===== src/rtl/alu_arbiter_pkg.sv =====
// Shared opcode values, FSM state encoding and helpers for alu_arbiter and alu.
package alu_arbiter_pkg;

    localparam int OC_WIDTH       = 4;
    localparam int OC_ILLEGAL_BIT = 3;

    localparam logic [OC_WIDTH-1:0] OC_ADD = 4'd0;
    localparam logic [OC_WIDTH-1:0] OC_SUB = 4'd1;
    localparam logic [OC_WIDTH-1:0] OC_MUL = 4'd2;
    localparam logic [OC_WIDTH-1:0] OC_DIV = 4'd3;
    localparam logic [OC_WIDTH-1:0] OC_NOT = 4'd4;
    localparam logic [OC_WIDTH-1:0] OC_XOR = 4'd5;
    localparam logic [OC_WIDTH-1:0] OC_OR  = 4'd6;
    localparam logic [OC_WIDTH-1:0] OC_AND = 4'd7;

    typedef enum logic [1:0] {
        ST_IDLE = 2'd0,
        ST_EXEC = 2'd1,
        ST_RESP = 2'd2
    } state_t;

    // Opcodes with the top bit set have no ALU operation behind them.
    function automatic logic oc_is_illegal(input logic [OC_WIDTH-1:0] oc);
        return oc[OC_ILLEGAL_BIT];
    endfunction

endpackage


===== src/rtl/alu.sv =====
// Combinational ALU: eight operations selected by a 4-bit opcode, results truncated to DATA_WIDTH.
module alu
    import alu_arbiter_pkg::*;
#(
    parameter int DATA_WIDTH = 16
) (
    input  logic [OC_WIDTH-1:0]   oc_i,
    input  logic [DATA_WIDTH-1:0] a_i,
    input  logic [DATA_WIDTH-1:0] b_i,
    output logic [DATA_WIDTH-1:0] f_o
);

    // Opcode decode; divide by zero and illegal opcodes produce 0 rather than X.
    always_comb begin
        // NOTE: every output of an always_comb gets a default first so no path leaves it unassigned and infers a latch.
        f_o = '0;
        case (oc_i)
            OC_ADD:  f_o = a_i + b_i;
            OC_SUB:  f_o = a_i - b_i;
            OC_MUL:  f_o = a_i * b_i;
            OC_DIV:  f_o = (b_i == '0) ? '0 : a_i / b_i;
            OC_NOT:  f_o = ~a_i;
            OC_XOR:  f_o = a_i ^ b_i;
            OC_OR:   f_o = a_i | b_i;
            OC_AND:  f_o = a_i & b_i;
            default: f_o = '0;
        endcase
    end

endmodule


===== src/rtl/alu_arbiter.sv =====
// Round-robin arbiter sharing one alu between two requesters; one operation in flight at a time.
module alu_arbiter
    import alu_arbiter_pkg::*;
#(
    parameter int DATA_WIDTH = 16
) (
    input  logic                  clk,
    input  logic                  rst_n,
    input  logic                  req0_valid,
    output logic                  req0_ready,
    input  logic [OC_WIDTH-1:0]   req0_oc,
    input  logic [DATA_WIDTH-1:0] req0_a,
    input  logic [DATA_WIDTH-1:0] req0_b,
    input  logic                  req1_valid,
    output logic                  req1_ready,
    input  logic [OC_WIDTH-1:0]   req1_oc,
    input  logic [DATA_WIDTH-1:0] req1_a,
    input  logic [DATA_WIDTH-1:0] req1_b,
    output logic                  rsp_valid,
    input  logic                  rsp_ready,
    output logic                  rsp_id,
    output logic [DATA_WIDTH-1:0] rsp_f,
    output logic                  rsp_err,
    output logic                  busy
);

    state_t                state_q, state_d;
    logic                  last_id_q, last_id_d;
    logic [OC_WIDTH-1:0]   oc_q, oc_d;
    logic [DATA_WIDTH-1:0] a_q, a_d;
    logic [DATA_WIDTH-1:0] b_q, b_d;
    logic                  id_q, id_d;
    logic [DATA_WIDTH-1:0] rsp_f_q, rsp_f_d;
    logic                  rsp_err_q, rsp_err_d;
    logic                  rsp_id_q, rsp_id_d;

    logic                  any_valid;
    logic                  grant_id;
    logic                  accept;
    logic                  exec_err;
    logic [DATA_WIDTH-1:0] alu_f;

    // With both requesters valid the one that did not win last time gets the grant.
    assign any_valid = req0_valid | req1_valid;
    assign grant_id  = (req0_valid && req1_valid) ? ~last_id_q : req1_valid;
    assign accept    = (state_q == ST_IDLE) && any_valid;

    // Readies are masked by rst_n so nothing looks accepted while reset is held.
    assign req0_ready = accept && rst_n && !grant_id;
    assign req1_ready = accept && rst_n && grant_id;

    assign rsp_valid = (state_q == ST_RESP);
    assign busy      = (state_q != ST_IDLE);
    assign rsp_f     = rsp_f_q;
    assign rsp_err   = rsp_err_q;
    assign rsp_id    = rsp_id_q;

    // Divide by zero overrides the alu output just like an illegal opcode.
    assign exec_err = oc_is_illegal(oc_q) || ((oc_q == OC_DIV) && (b_q == '0));

    alu #(
        .DATA_WIDTH(DATA_WIDTH)
    ) u_alu (
        .oc_i(oc_q),
        .a_i (a_q),
        .b_i (b_q),
        .f_o (alu_f)
    );

    // FSM state register.
    always_ff @(posedge clk or negedge rst_n) begin
        // NOTE: sequential state uses non-blocking assignments so every register samples pre-edge values.
        if (!rst_n) state_q <= ST_IDLE;
        else        state_q <= state_d;
    end

    // FSM next state: IDLE -> EXEC on grant, EXEC -> RESP, RESP holds until the consumer takes the result.
    always_comb begin
        state_d = state_q;
        case (state_q)
            ST_IDLE: if (any_valid) state_d = ST_EXEC;
            ST_EXEC: state_d = ST_RESP;
            ST_RESP: if (rsp_ready) state_d = ST_IDLE;
            default: state_d = ST_IDLE;
        endcase
    end

    // Operand capture and round-robin pointer, loaded only in the accept cycle.
    always_comb begin
        oc_d      = oc_q;
        a_d       = a_q;
        b_d       = b_q;
        id_d      = id_q;
        last_id_d = last_id_q;
        if (accept) begin
            oc_d      = grant_id ? req1_oc : req0_oc;
            a_d       = grant_id ? req1_a  : req0_a;
            b_d       = grant_id ? req1_b  : req0_b;
            id_d      = grant_id;
            last_id_d = grant_id;
        end
    end

    // Result registers, loaded from the alu in EXEC and held through RESP.
    always_comb begin
        rsp_f_d   = rsp_f_q;
        rsp_err_d = rsp_err_q;
        rsp_id_d  = rsp_id_q;
        if (state_q == ST_EXEC) begin
            rsp_err_d = exec_err;
            rsp_f_d   = exec_err ? '0 : alu_f;
            rsp_id_d  = id_q;
        end
    end

    // Datapath registers; last_id resets to 1 so requester 0 wins the first contested grant.
    always_ff @(posedge clk or negedge rst_n) begin
        if (!rst_n) begin
            // NOTE: operand registers are reset too, so the alu never sees X inputs after reset.
            oc_q      <= '0;
            a_q       <= '0;
            b_q       <= '0;
            id_q      <= 1'b0;
            last_id_q <= 1'b1;
            rsp_f_q   <= '0;
            rsp_err_q <= 1'b0;
            rsp_id_q  <= 1'b0;
        end else begin
            oc_q      <= oc_d;
            a_q       <= a_d;
            b_q       <= b_d;
            id_q      <= id_d;
            last_id_q <= last_id_d;
            rsp_f_q   <= rsp_f_d;
            rsp_err_q <= rsp_err_d;
            rsp_id_q  <= rsp_id_d;
        end
    end

endmodule


===== config.mk =====
export PLATFORM = ihp-sg13g2
export DESIGN_NAME = alu_arbiter
export DESIGN_NICKNAME = d
export VERILOG_FILES = /design/src/rtl/alu_arbiter_pkg.sv /design/src/rtl/alu.sv /design/src/rtl/alu_arbiter.sv
export SDC_FILE = /design/constraint.sdc
export NUM_CORES = 1
export LEC_CHECK = 0
export ABC_AREA = 1
export BUFFER_PORTS_ARGS = -buffer_cell sg13g2_buf_4
export CORE_MARGIN = 20
export CORE_UTILIZATION = 45
export DETAILED_ROUTE_END_ITERATION = 8
export GPL_ROUTABILITY_DRIVEN = 0
export SYNTH_ARGS = -nofsm -noshare
export SYNTH_HDL_FRONTEND = slang
export SYNTH_HIERARCHICAL = 1
export SYNTH_SLANG_ARGS = --single-unit

===== constraint.sdc =====
create_clock -name clk -period 31.9 [get_ports clk]
set_clock_uncertainty 0.15 [all_clocks]
set_input_delay 6.38 -clock clk [delete_from_list [all_inputs] [get_ports clk]]
set_output_delay 6.38 -clock clk [all_outputs]
set_load 0.1 [all_outputs]

==> Word level (Yosys, flattened, before mapping) <==
Cells that the tools add are included.
{ "word_totals": {"ff_bits": 58, "latch_bits": 0, "ramBits": 0, "mem_bits_ro": 0, "input_bits": 77, "out_inout_bits": 22, "memories": 0} }
{ "classes": {"n_addsub": 2, "mul": 1, "div_mod_pow": 1, "magnitude_cmp": 0, "eq_ne": 11, "n_shift": 0, "n_mux": 10, "bitwise_logic": 6, "n_reduce_logical": 13} }
{ "ops": {"columns": ["operator", "count"], "rows": [
  ["case mux 16 bit (8 select lines)", 1],
  ["two-way mux 16 bit", 4],
  ["adder 16 bit", 1],
  ["bitwise AND 16 bit", 1],
  ["divider 16 x 16 -> 16 bit", 1],
  ["equality test 4 x 3 -> 1 bit, second input constant", 4],
  ["zero test 16 bit", 1],
  ["multiplier 16 x 16 -> 16 bit", 1],
  ["NOT 16 bit", 1],
  ["bitwise OR 16 bit", 1],
  ["subtractor 16 bit", 1],
  ["XOR 16 bit", 1],
  ["equality test 4 x 2 -> 1 bit, second input constant", 2],
  ["logical AND 1 bit", 6],
  ["case mux 2 bit (3 select lines)", 1],
  ["equality test 4 x 1 -> 1 bit, second input constant", 1],
  ["zero test 4 bit", 1],
  ["two-way mux 2 bit", 2],
  ["two-way mux 4 bit", 1],
  ["equality test 2 x 1 -> 1 bit, second input constant", 1],
  ["equality test 2 bit, second input constant", 1],
  ["zero test 2 bit", 1],
  ["inequality test 2 x 1 -> 1 bit, second input constant", 1],
  ["inequality test 2 bit, second input constant", 1],
  ["7 further kinds", 7]
]} }

==> Logic depth before layout (Yosys ltp) <==
Gate-level depths: netlist (run 1).
{ "depth": {"word_depth": 4, "depth_mapped": 198, "mapped_depth_nobuf": 186} }

==> By module <==
The synthesis (run 1) kept the hierarchy.
{ "by_module_without_submodules": {"columns": ["module", "instances", "cells_each", "area_per_inst_um2"], "rows": [
  ["alu", 1, 2307, 21677.4],
  ["alu_arbiter", 1, 333, 5388.8]
]} }

==> Worst setup path before layout (run 1) <==
No wires, ideal clock.
{ "synth_timing": {"path_type": "in2out", "startpoint": "input port req1_valid", "endpoint": "output port req1_ready", "arrival_ns": 7.191, "setup_slack_ns": 18.179, "stages": 4, "path_buffers": 0, "cell_sequence": "inv_1 -> a21oi_2 -> nand2_2 -> nor2_1"} }
{ "synth_via": {"elab_chain_len": 4, "word_cells_on_any_way": 6, "classes_between": "1 x mux; 1 x bitwise; 4 x reduce/logical"} }
{ "synth_lines": {"columns": ["item", "line", "text"], "rows": [
  ["from (decl)", "alu_arbiter.sv:14", "input logic req1_valid,"],
  ["bitwise OR 1 bit", "alu_arbiter.sv:44", "assign any_valid = req0_valid | req1_valid;"],
  ["logical AND 1 bit", "alu_arbiter.sv:46", "assign accept = (state_q == ST_IDLE) && any_valid;"],
  ["logical AND 1 bit", "alu_arbiter.sv:50", "assign req1_ready = accept && rst_n && grant_id;"],
  ["logical AND 1 bit *", "alu_arbiter.sv:50", null],
  ["to (decl)", "alu_arbiter.sv:15", "output logic req1_ready,"]
]} }
Every way passes the cells marked *; elsewhere a longest branch is shown, timed or not.

==> Final worst setup path (run 1) <==
{ "layout_timing": {"startpoint": "register b_q[10]", "endpoint": "register rsp_f_q[0], in the netlist rsp_f[0]"} }
{ "layout_via": {"elab_chain_len": 4, "word_cells_on_any_way": 7, "classes_between": "1 x div; 3 x mux; 3 x reduce/logical"} }
{ "layout_lines": {"columns": ["item", "line", "text"], "rows": [
  ["from (decl)", "alu_arbiter.sv:31", "logic [DATA_WIDTH-1:0] b_q, b_d;"],
  ["from (signal assigned)", "alu_arbiter.sv:122", "b_q <= '0;"],
  ["from (signal assigned)", "alu_arbiter.sv:131", "b_q <= b_d;"],
  ["divider 16 x 16 -> 16 bit or zero test 16 bit (tied branches)", "alu.sv:21", "OC_DIV: f_o = (b_i == '0) ? '0 : a_i / b_i;"],
  ["two-way mux 16 bit *", "alu.sv:21", null],
  ["case mux 16 bit (8 select lines) *", "alu.sv:17", "case (oc_i)"],
  ["named net alu_f[0]", "alu_arbiter.sv:41", "logic [DATA_WIDTH-1:0] alu_f;"],
  ["two-way mux 16 bit *", "alu_arbiter.sv:111", "rsp_f_d = exec_err ? '0 : alu_f;"],
  ["to (signal assigned)", "alu_arbiter.sv:134", "rsp_f_q <= rsp_f_d;"],
  ["to (decl)", "alu_arbiter.sv:33", "logic [DATA_WIDTH-1:0] rsp_f_q, rsp_f_d;"]
]} }
Mark *: on every way through the listed nets, which the timed path passes. The rest lies on a longest branch.
A chain may end at the register's enable or synchronous reset.

==> flow_summary.json, run 1 <==
{
  "status": "complete, but fails checks",
  "violations": "max-fanout violations",
  "timing.hold.ws_ps": 147,
  "synth_fp_nets": 2717,
  "cts_tree": "done",
  "tightest_slew_ps": 526,
  "vias_per_cell": 6.18,
  "r2r-start": "b_q[10]",
  "instances_no_fill": 2771,
  "hold_path_depth": 2,
  "setup_viol": 0,
  "crit_path_start": "b_q[10]",
  "slew_violations": 0,
  "grt_pass1_vias": 16416,
  "syn_inst": 2640,
  "num_vias": 17118,
  "cpPeakStageDelay_ps": 340,
  "final.setup.tns_ps": 0,
  "clk_path_buf_depth": 2,
  "hold_class": "flop to flop",
  "relSlewSlack_pct": 79.0,
  "initial_core_util_pct": 45.7,
  "startpoint_type": "flop",
  "ys.flop_type": "dfrbpq_1",
  "routed_wl_um": 70600,
  "cts_root_buf": "buf_8",
  "rsz0062_at_grt": "no",
  "grt-ovfl-total": 0,
  "netlist_top_cells_area": "nand2_1 16%, dfrbpq_1 10%, xnor2_1 10%",
  "path_class": "flop to flop",
  "r2r_end": "rsp_f[0]",
  "syn-cell-area_sq_mm": 0.0271,
  "ys_seq_area_share_pct": 10.5,
  "n_tap_cell": 0,
  "layout_commonest_cell": "nand2_1",
  "cts_resized": 0,
  "rows": 64,
  "use_metal4_pct": 0.984,
  "dr.pass1.iters": 4,
  "worstPathArrival_ps": 17460,
  "finalHoldViolations": 0,
  "postCtsHoldBufs": 0,
  "cts.sinks": 58,
  "drv_cap": 0,
  "r2r_cells": 175,
  "cp.depth": 175,
  "critPathMaxFanout": 8,
  "slowest_stage": "nor2_1",
  "ys_warn_count": 4,
  "grt_max_degree": 17,
  "final_cell_mix": "591 x nand2_1, 267 x nor2_1, 250 x inv_1",
  "avgSynthCellArea_sq_um": 10.3,
  "crit_buf_inv": 26,
  "cts_setup_buffers": 0,
  "cp.required_ps": 31920,
  "diodes": 0,
  "core_area_sq_mm": 0.0592,
  "synth_top_cell_area_share_pct": 15.8,
  "timing.critical_path.mode_cell": "nand2_2",
  "grt-busiest-layer": "Metal2",
  "track_usage_pct": 11.3,
  "drv_fanout": 1,
  "ys_ff_latch": 58,
  "die-width_um": 285,
  "hpwl_um": 59900,
  "antenna_found_initial": 0,
  "dp_cells": 2748,
  "top_level_ports": 99,
  "path_clk_slew_ps": 30,
  "cts_htree_levels": 4,
  "cp-end-kind": "flop",
  "drc": 0,
  "wl_per_cell_um": 25.5,
  "finalInstanceArea_sq_mm": 0.0283,
  "cpLargestDelayFamily": "simple AND/OR/NAND/NOR gates",
  "reg2reg_slack_ps": 14460,
  "grt_util_metal3_pct": 18.2,
  "synth.distinct_cells": 36,
  "metal2_usage_pct": 26.8,
  "grt_first_pass_wirelength_um": 108000,
  "io_buffers": 98,
  "endpoint": "rsp_f[0]",
  "finalCriticalPeriod_ps": 17440,
  "dieArea_sq_mm": 0.0814,
  "die_y_um": 285,
  "fmax_mhz": 57.4,
  "cts_made_buffers": 17,
  "drive_above_1_share_pct": 12.9,
  "fin_nets": 2844,
  "first_iter_violations": 1186,
  "syn2layout_area_growth_pct": 4.50,
  "antenna_left": 0,
  "place_area_sq_mm": 0.0275,
  "yosysTopAreaCell": "nand2_1",
  "finalCritPeriodShare_pct": 54.7,
  "insertion_delay_ps": 290,
  "worstHoldStart": "rsp_err"
}
final cells by class:
class                   instances  area (sq um)
fillers                      3920         30900
multi-input cells            2174         20600
flip-flops and latches         58          2840
repair buffers                248          2510
inverters                     268          1530
clock buffers                  17           749
clock inverters                 6          32.7
metrics by stage:
stage | util, % | setup slack (ps)
2_1_floorplan | - | 18180
3_3_place_gp | 46.4 | 15750
3_5_place_dp | 46.4 | 14870
4_1_cts | 47.8 | 14780
5_1_grt | 47.8 | 12730
6_report | 47.8 | 14460
layer usage:
metal / wire length [um] / vias to the layer above
Metal5: 13 / -
Metal4: 5890 / 4
Metal1: - / 8552
Metal2: 33200 / 7801
Metal3: 31500 / 761
sequential cells by signal (all words and copies together) (netlist names):
register,cells
a_q,16
b_q,16
rsp_f,16
oc_q,4
state_q,2
id_q,1
last_id_q,1
rsp_err,1
rsp_id,1
worst reg2reg max path, delay by kind of cell (launching register included):
kind | cells | stage delay [ps]
compound gates | 15 | 2060
simple gates | 131 | 11050
xor+xnor | 3 | 530
buf+inv | 26 | 3200
flops | 1 | 310
Yosys cell counts (20+ instances only):
| master | n |
|---|---|
| nand2_2 | 141 |
| nor2_2 | 39 |
| nand3_1 | 183 |
| dfrbpq_1 | 58 |
| o21ai_1 | 138 |
| inv_1 | 244 |
| buf_4 | 38 |
| xor2_1 | 122 |
| nor2_1 | 267 |
| buf_8 | 29 |
| a21oi_2 | 20 |
| nand2_1 | 591 |
| nand2b_1 | 76 |
| and2_1 | 23 |
| a21oi_1 | 170 |
| xnor2_1 | 192 |
| buf_2 | 24 |
| buf_1 | 42 |
| nor3_1 | 22 |
| a22oi_1 | 27 |
| nor2b_1 | 89 |
cell families (layout without fill, tap and decap cells):
kind of cell / after synthesis / count (layout) / share of synthesized area, %
AO/OA/AOI/OAI: 378 / 378 / 13.6
XOR/XNOR: 314 / 314 / 16.8
buffers and inverters: 408 / 539 / 13.3
flip-flops: 58 / 58 / 10.5
AND/OR/NAND/NOR: 1482 / 1482 / 45.7
worst min-delay path by stage:
stage | endpoint | slack (ps)
6_report | rsp_err | 150
5_1_grt | rsp_err | 160
4_1_cts | rsp_f[3] | 150
3_5_place_dp | rsp_f[3] | 140
3_3_place_gp | rsp_id | 140
2_1_floorplan | rsp_id | 130
Power of run 1 is not shown: default switching activity piles up to over one toggle a cycle in this logic, so the estimate is an artifact.
==> run 2: changes to the inputs <==
==> constraint.sdc (replaced) <==
create_clock -name clk -period 14.2 [get_ports clk]
set_clock_uncertainty 0.15 [all_clocks]
set_input_delay 2.84 -clock clk [delete_from_list [all_inputs] [get_ports clk]]
set_output_delay 2.84 -clock clk [all_outputs]
set_load 0.1 [all_outputs]
==> run 2 against run 1 <==
The flow finishes with violations (max-fanout violations, negative setup slack). Clock-buffer cell count unchanged. Global-route usage grew 0.41 points. Via count up 7.7%. Worst setup slack got worse by 15000 ps.
==> flow_summary.json, run 2 (same netlist as run 1, synthesis figures left out) <==
{
  "finalCriticalPeriod_ps": 14740,
  "setup_viol": 2,
  "insertion_delay_ps": 290,
  "drc": 0,
  "slew_violations": 0,
  "track_usage_pct": 11.7,
  "relSlewSlack_pct": 56.9,
  "drive_above_1_share_pct": 15.3,
  "cts_tree": "done",
  "metal3_length_um": 32800,
  "die-width_um": 285,
  "hold_class": "flop to flop",
  "finalCritPeriodShare_pct": 104,
  "drv_fanout": 1,
  "status": "complete, but fails checks",
  "highest_layer": "Metal5",
  "dr.pass1.iters": 5,
  "antenna_left": 0,
  "dp_cells": 2835,
  "clk_path_buf_depth": 2,
  "cpPeakStageDelay_ps": 190,
  "cts.sinks": 58,
  "fin_nets": 3114,
  "place_ws_ps": -416,
  "cp.required_ps": 14220,
  "startpoint_type": "flop",
  "violations": "max-fanout violations, negative setup slack",
  "metal4_length_um": 7050,
  "path_class": "flop to flop",
  "timing.critical_path.mode_cell": "nand2_2",
  "n_fill_cell": 3756,
  "wl_metal2_um": 35100,
  "finalInstanceArea_sq_mm": 0.0309,
  "grt_pass1_vias": 16924,
  "final_cell_mix": "560 x nand2_1, 394 x buf_1, 245 x inv_1",
  "cp-end-kind": "flop",
  "critPathMaxFanout": 8,
  "die_y_um": 285,
  "instances_no_fill": 3041,
  "vias_per_cell": 6.06,
  "setup_slack_ps": -537,
  "drv_cap": 0,
  "n_tap_cell": 0,
  "num_vias": 18434,
  "grt_first_pass_wirelength_um": 112000,
  "core_area_sq_mm": 0.0592,
  "dieArea_sq_mm": 0.0814,
  "worstPathArrival_ps": 14750,
  "wl_per_cell_um": 24.8,
  "rows": 64,
  "hpwl_um": 61000,
  "ff_latch_area_sq_mm": 0.00285,
  "layout_commonest_cell": "nand2_1",
  "initial_core_util_pct": 45.7,
  "grt-ovfl-total": 0,
  "final_core_util_pct": 52.1,
  "syn2layout_area_growth_pct": 14.0,
  "antenna_found_initial": 0,
  "cts_htree_levels": 4,
  "finalHoldViolations": 0,
  "io_buffers": 98,
  "cts_made_buffers": 17,
  "diodes": 0,
  "multi_input_area_sq_mm": 0.0209,
  "slowest_stage": "o21ai_1",
  "top_level_ports": 99,
  "first_iter_violations": 1365,
  "grt_max_degree": 17,
  "fmax_mhz": 67.9,
  "rsz0062_at_grt": "yes",
  "path_clk_slew_ps": 30,
  "cts_root_buf": "buf_8",
  "place_area_sq_mm": 0.0282,
  "tightest_slew_ps": 1080,
  "routed_wl_um": 75300
}
## run 2: cell types whose count changed in the layout (fill, tap and decap cells not counted), moves of 5 or more
cell / change
inv_2: +5
nand2_1: -31
nor2_2: +27
buf_1: +244
a21oi_2: +11
a21oi_1: -11
nand2_2: +31
buf_8: +17
buf_2: +7
nor2_1: -27
inv_1: -5
## run 2: critical path: cells and delay by family (launching register included)
kind | cells | cell delay, ps
flops | 1 | 180
compound gates | 12 | 1380
xor+xnor | 3 | 430
buf+inv | 24 | 1860
simple gates | 139 | 10660
## run 2: area by class of cell
type	count	share of cell area (%)
clock inverter	6	0.106
sequential	58	9.23
clock buffer	17	2.43
timing repair buffer	518	15.5
multi-input combinational	2174	67.8
inverter	268	5.00
## run 2: path summary, 6_finish.rpt
| path | start | end | slack, ps | cells past startpoint |
|---|---|---|---|---|
| min in group asynchronous | rst_n | oc_q[2] | 2590 | 1 |
| setup / recovery | b_q[15] | rsp_f[0] | -540 | 178 |
| hold reg to reg | rsp_f[11] | rsp_f[11] | 140 | 2 |
| max in group asynchronous | rst_n | b_q[10] | 10530 | 4 |
| hold / removal | rsp_f[11] | rsp_f[11] | 140 | 2 |
| setup reg to reg | b_q[15] | rsp_f[0] | -540 | 178 |
## run 2: stage by stage
step           hold slack [ps]  TNS, ps
3_3_place_gp               137        0
3_5_place_dp               139     -416
2_1_floorplan              132        0
4_1_cts                    147        0
6_report                   142     -602
5_1_grt                    155    -4050
## run 2: what timing repair did
action | in CTS | in global routing
hold buffers | 0 | 0
pin swaps | 21 | 74
resized for setup | 22 | 99
setup buffers | 77 | 110
endpoints found under the setup margin | 2 | 3
## run 2: layer usage
metal	up-vias	global-route usage [%]
Metal1	9097	-
Metal2	8336	27.7
Metal3	955	18.9
Metal4	46	0.973
Metal5	-	0.0975
Power of run 2 is left out for the same reason.
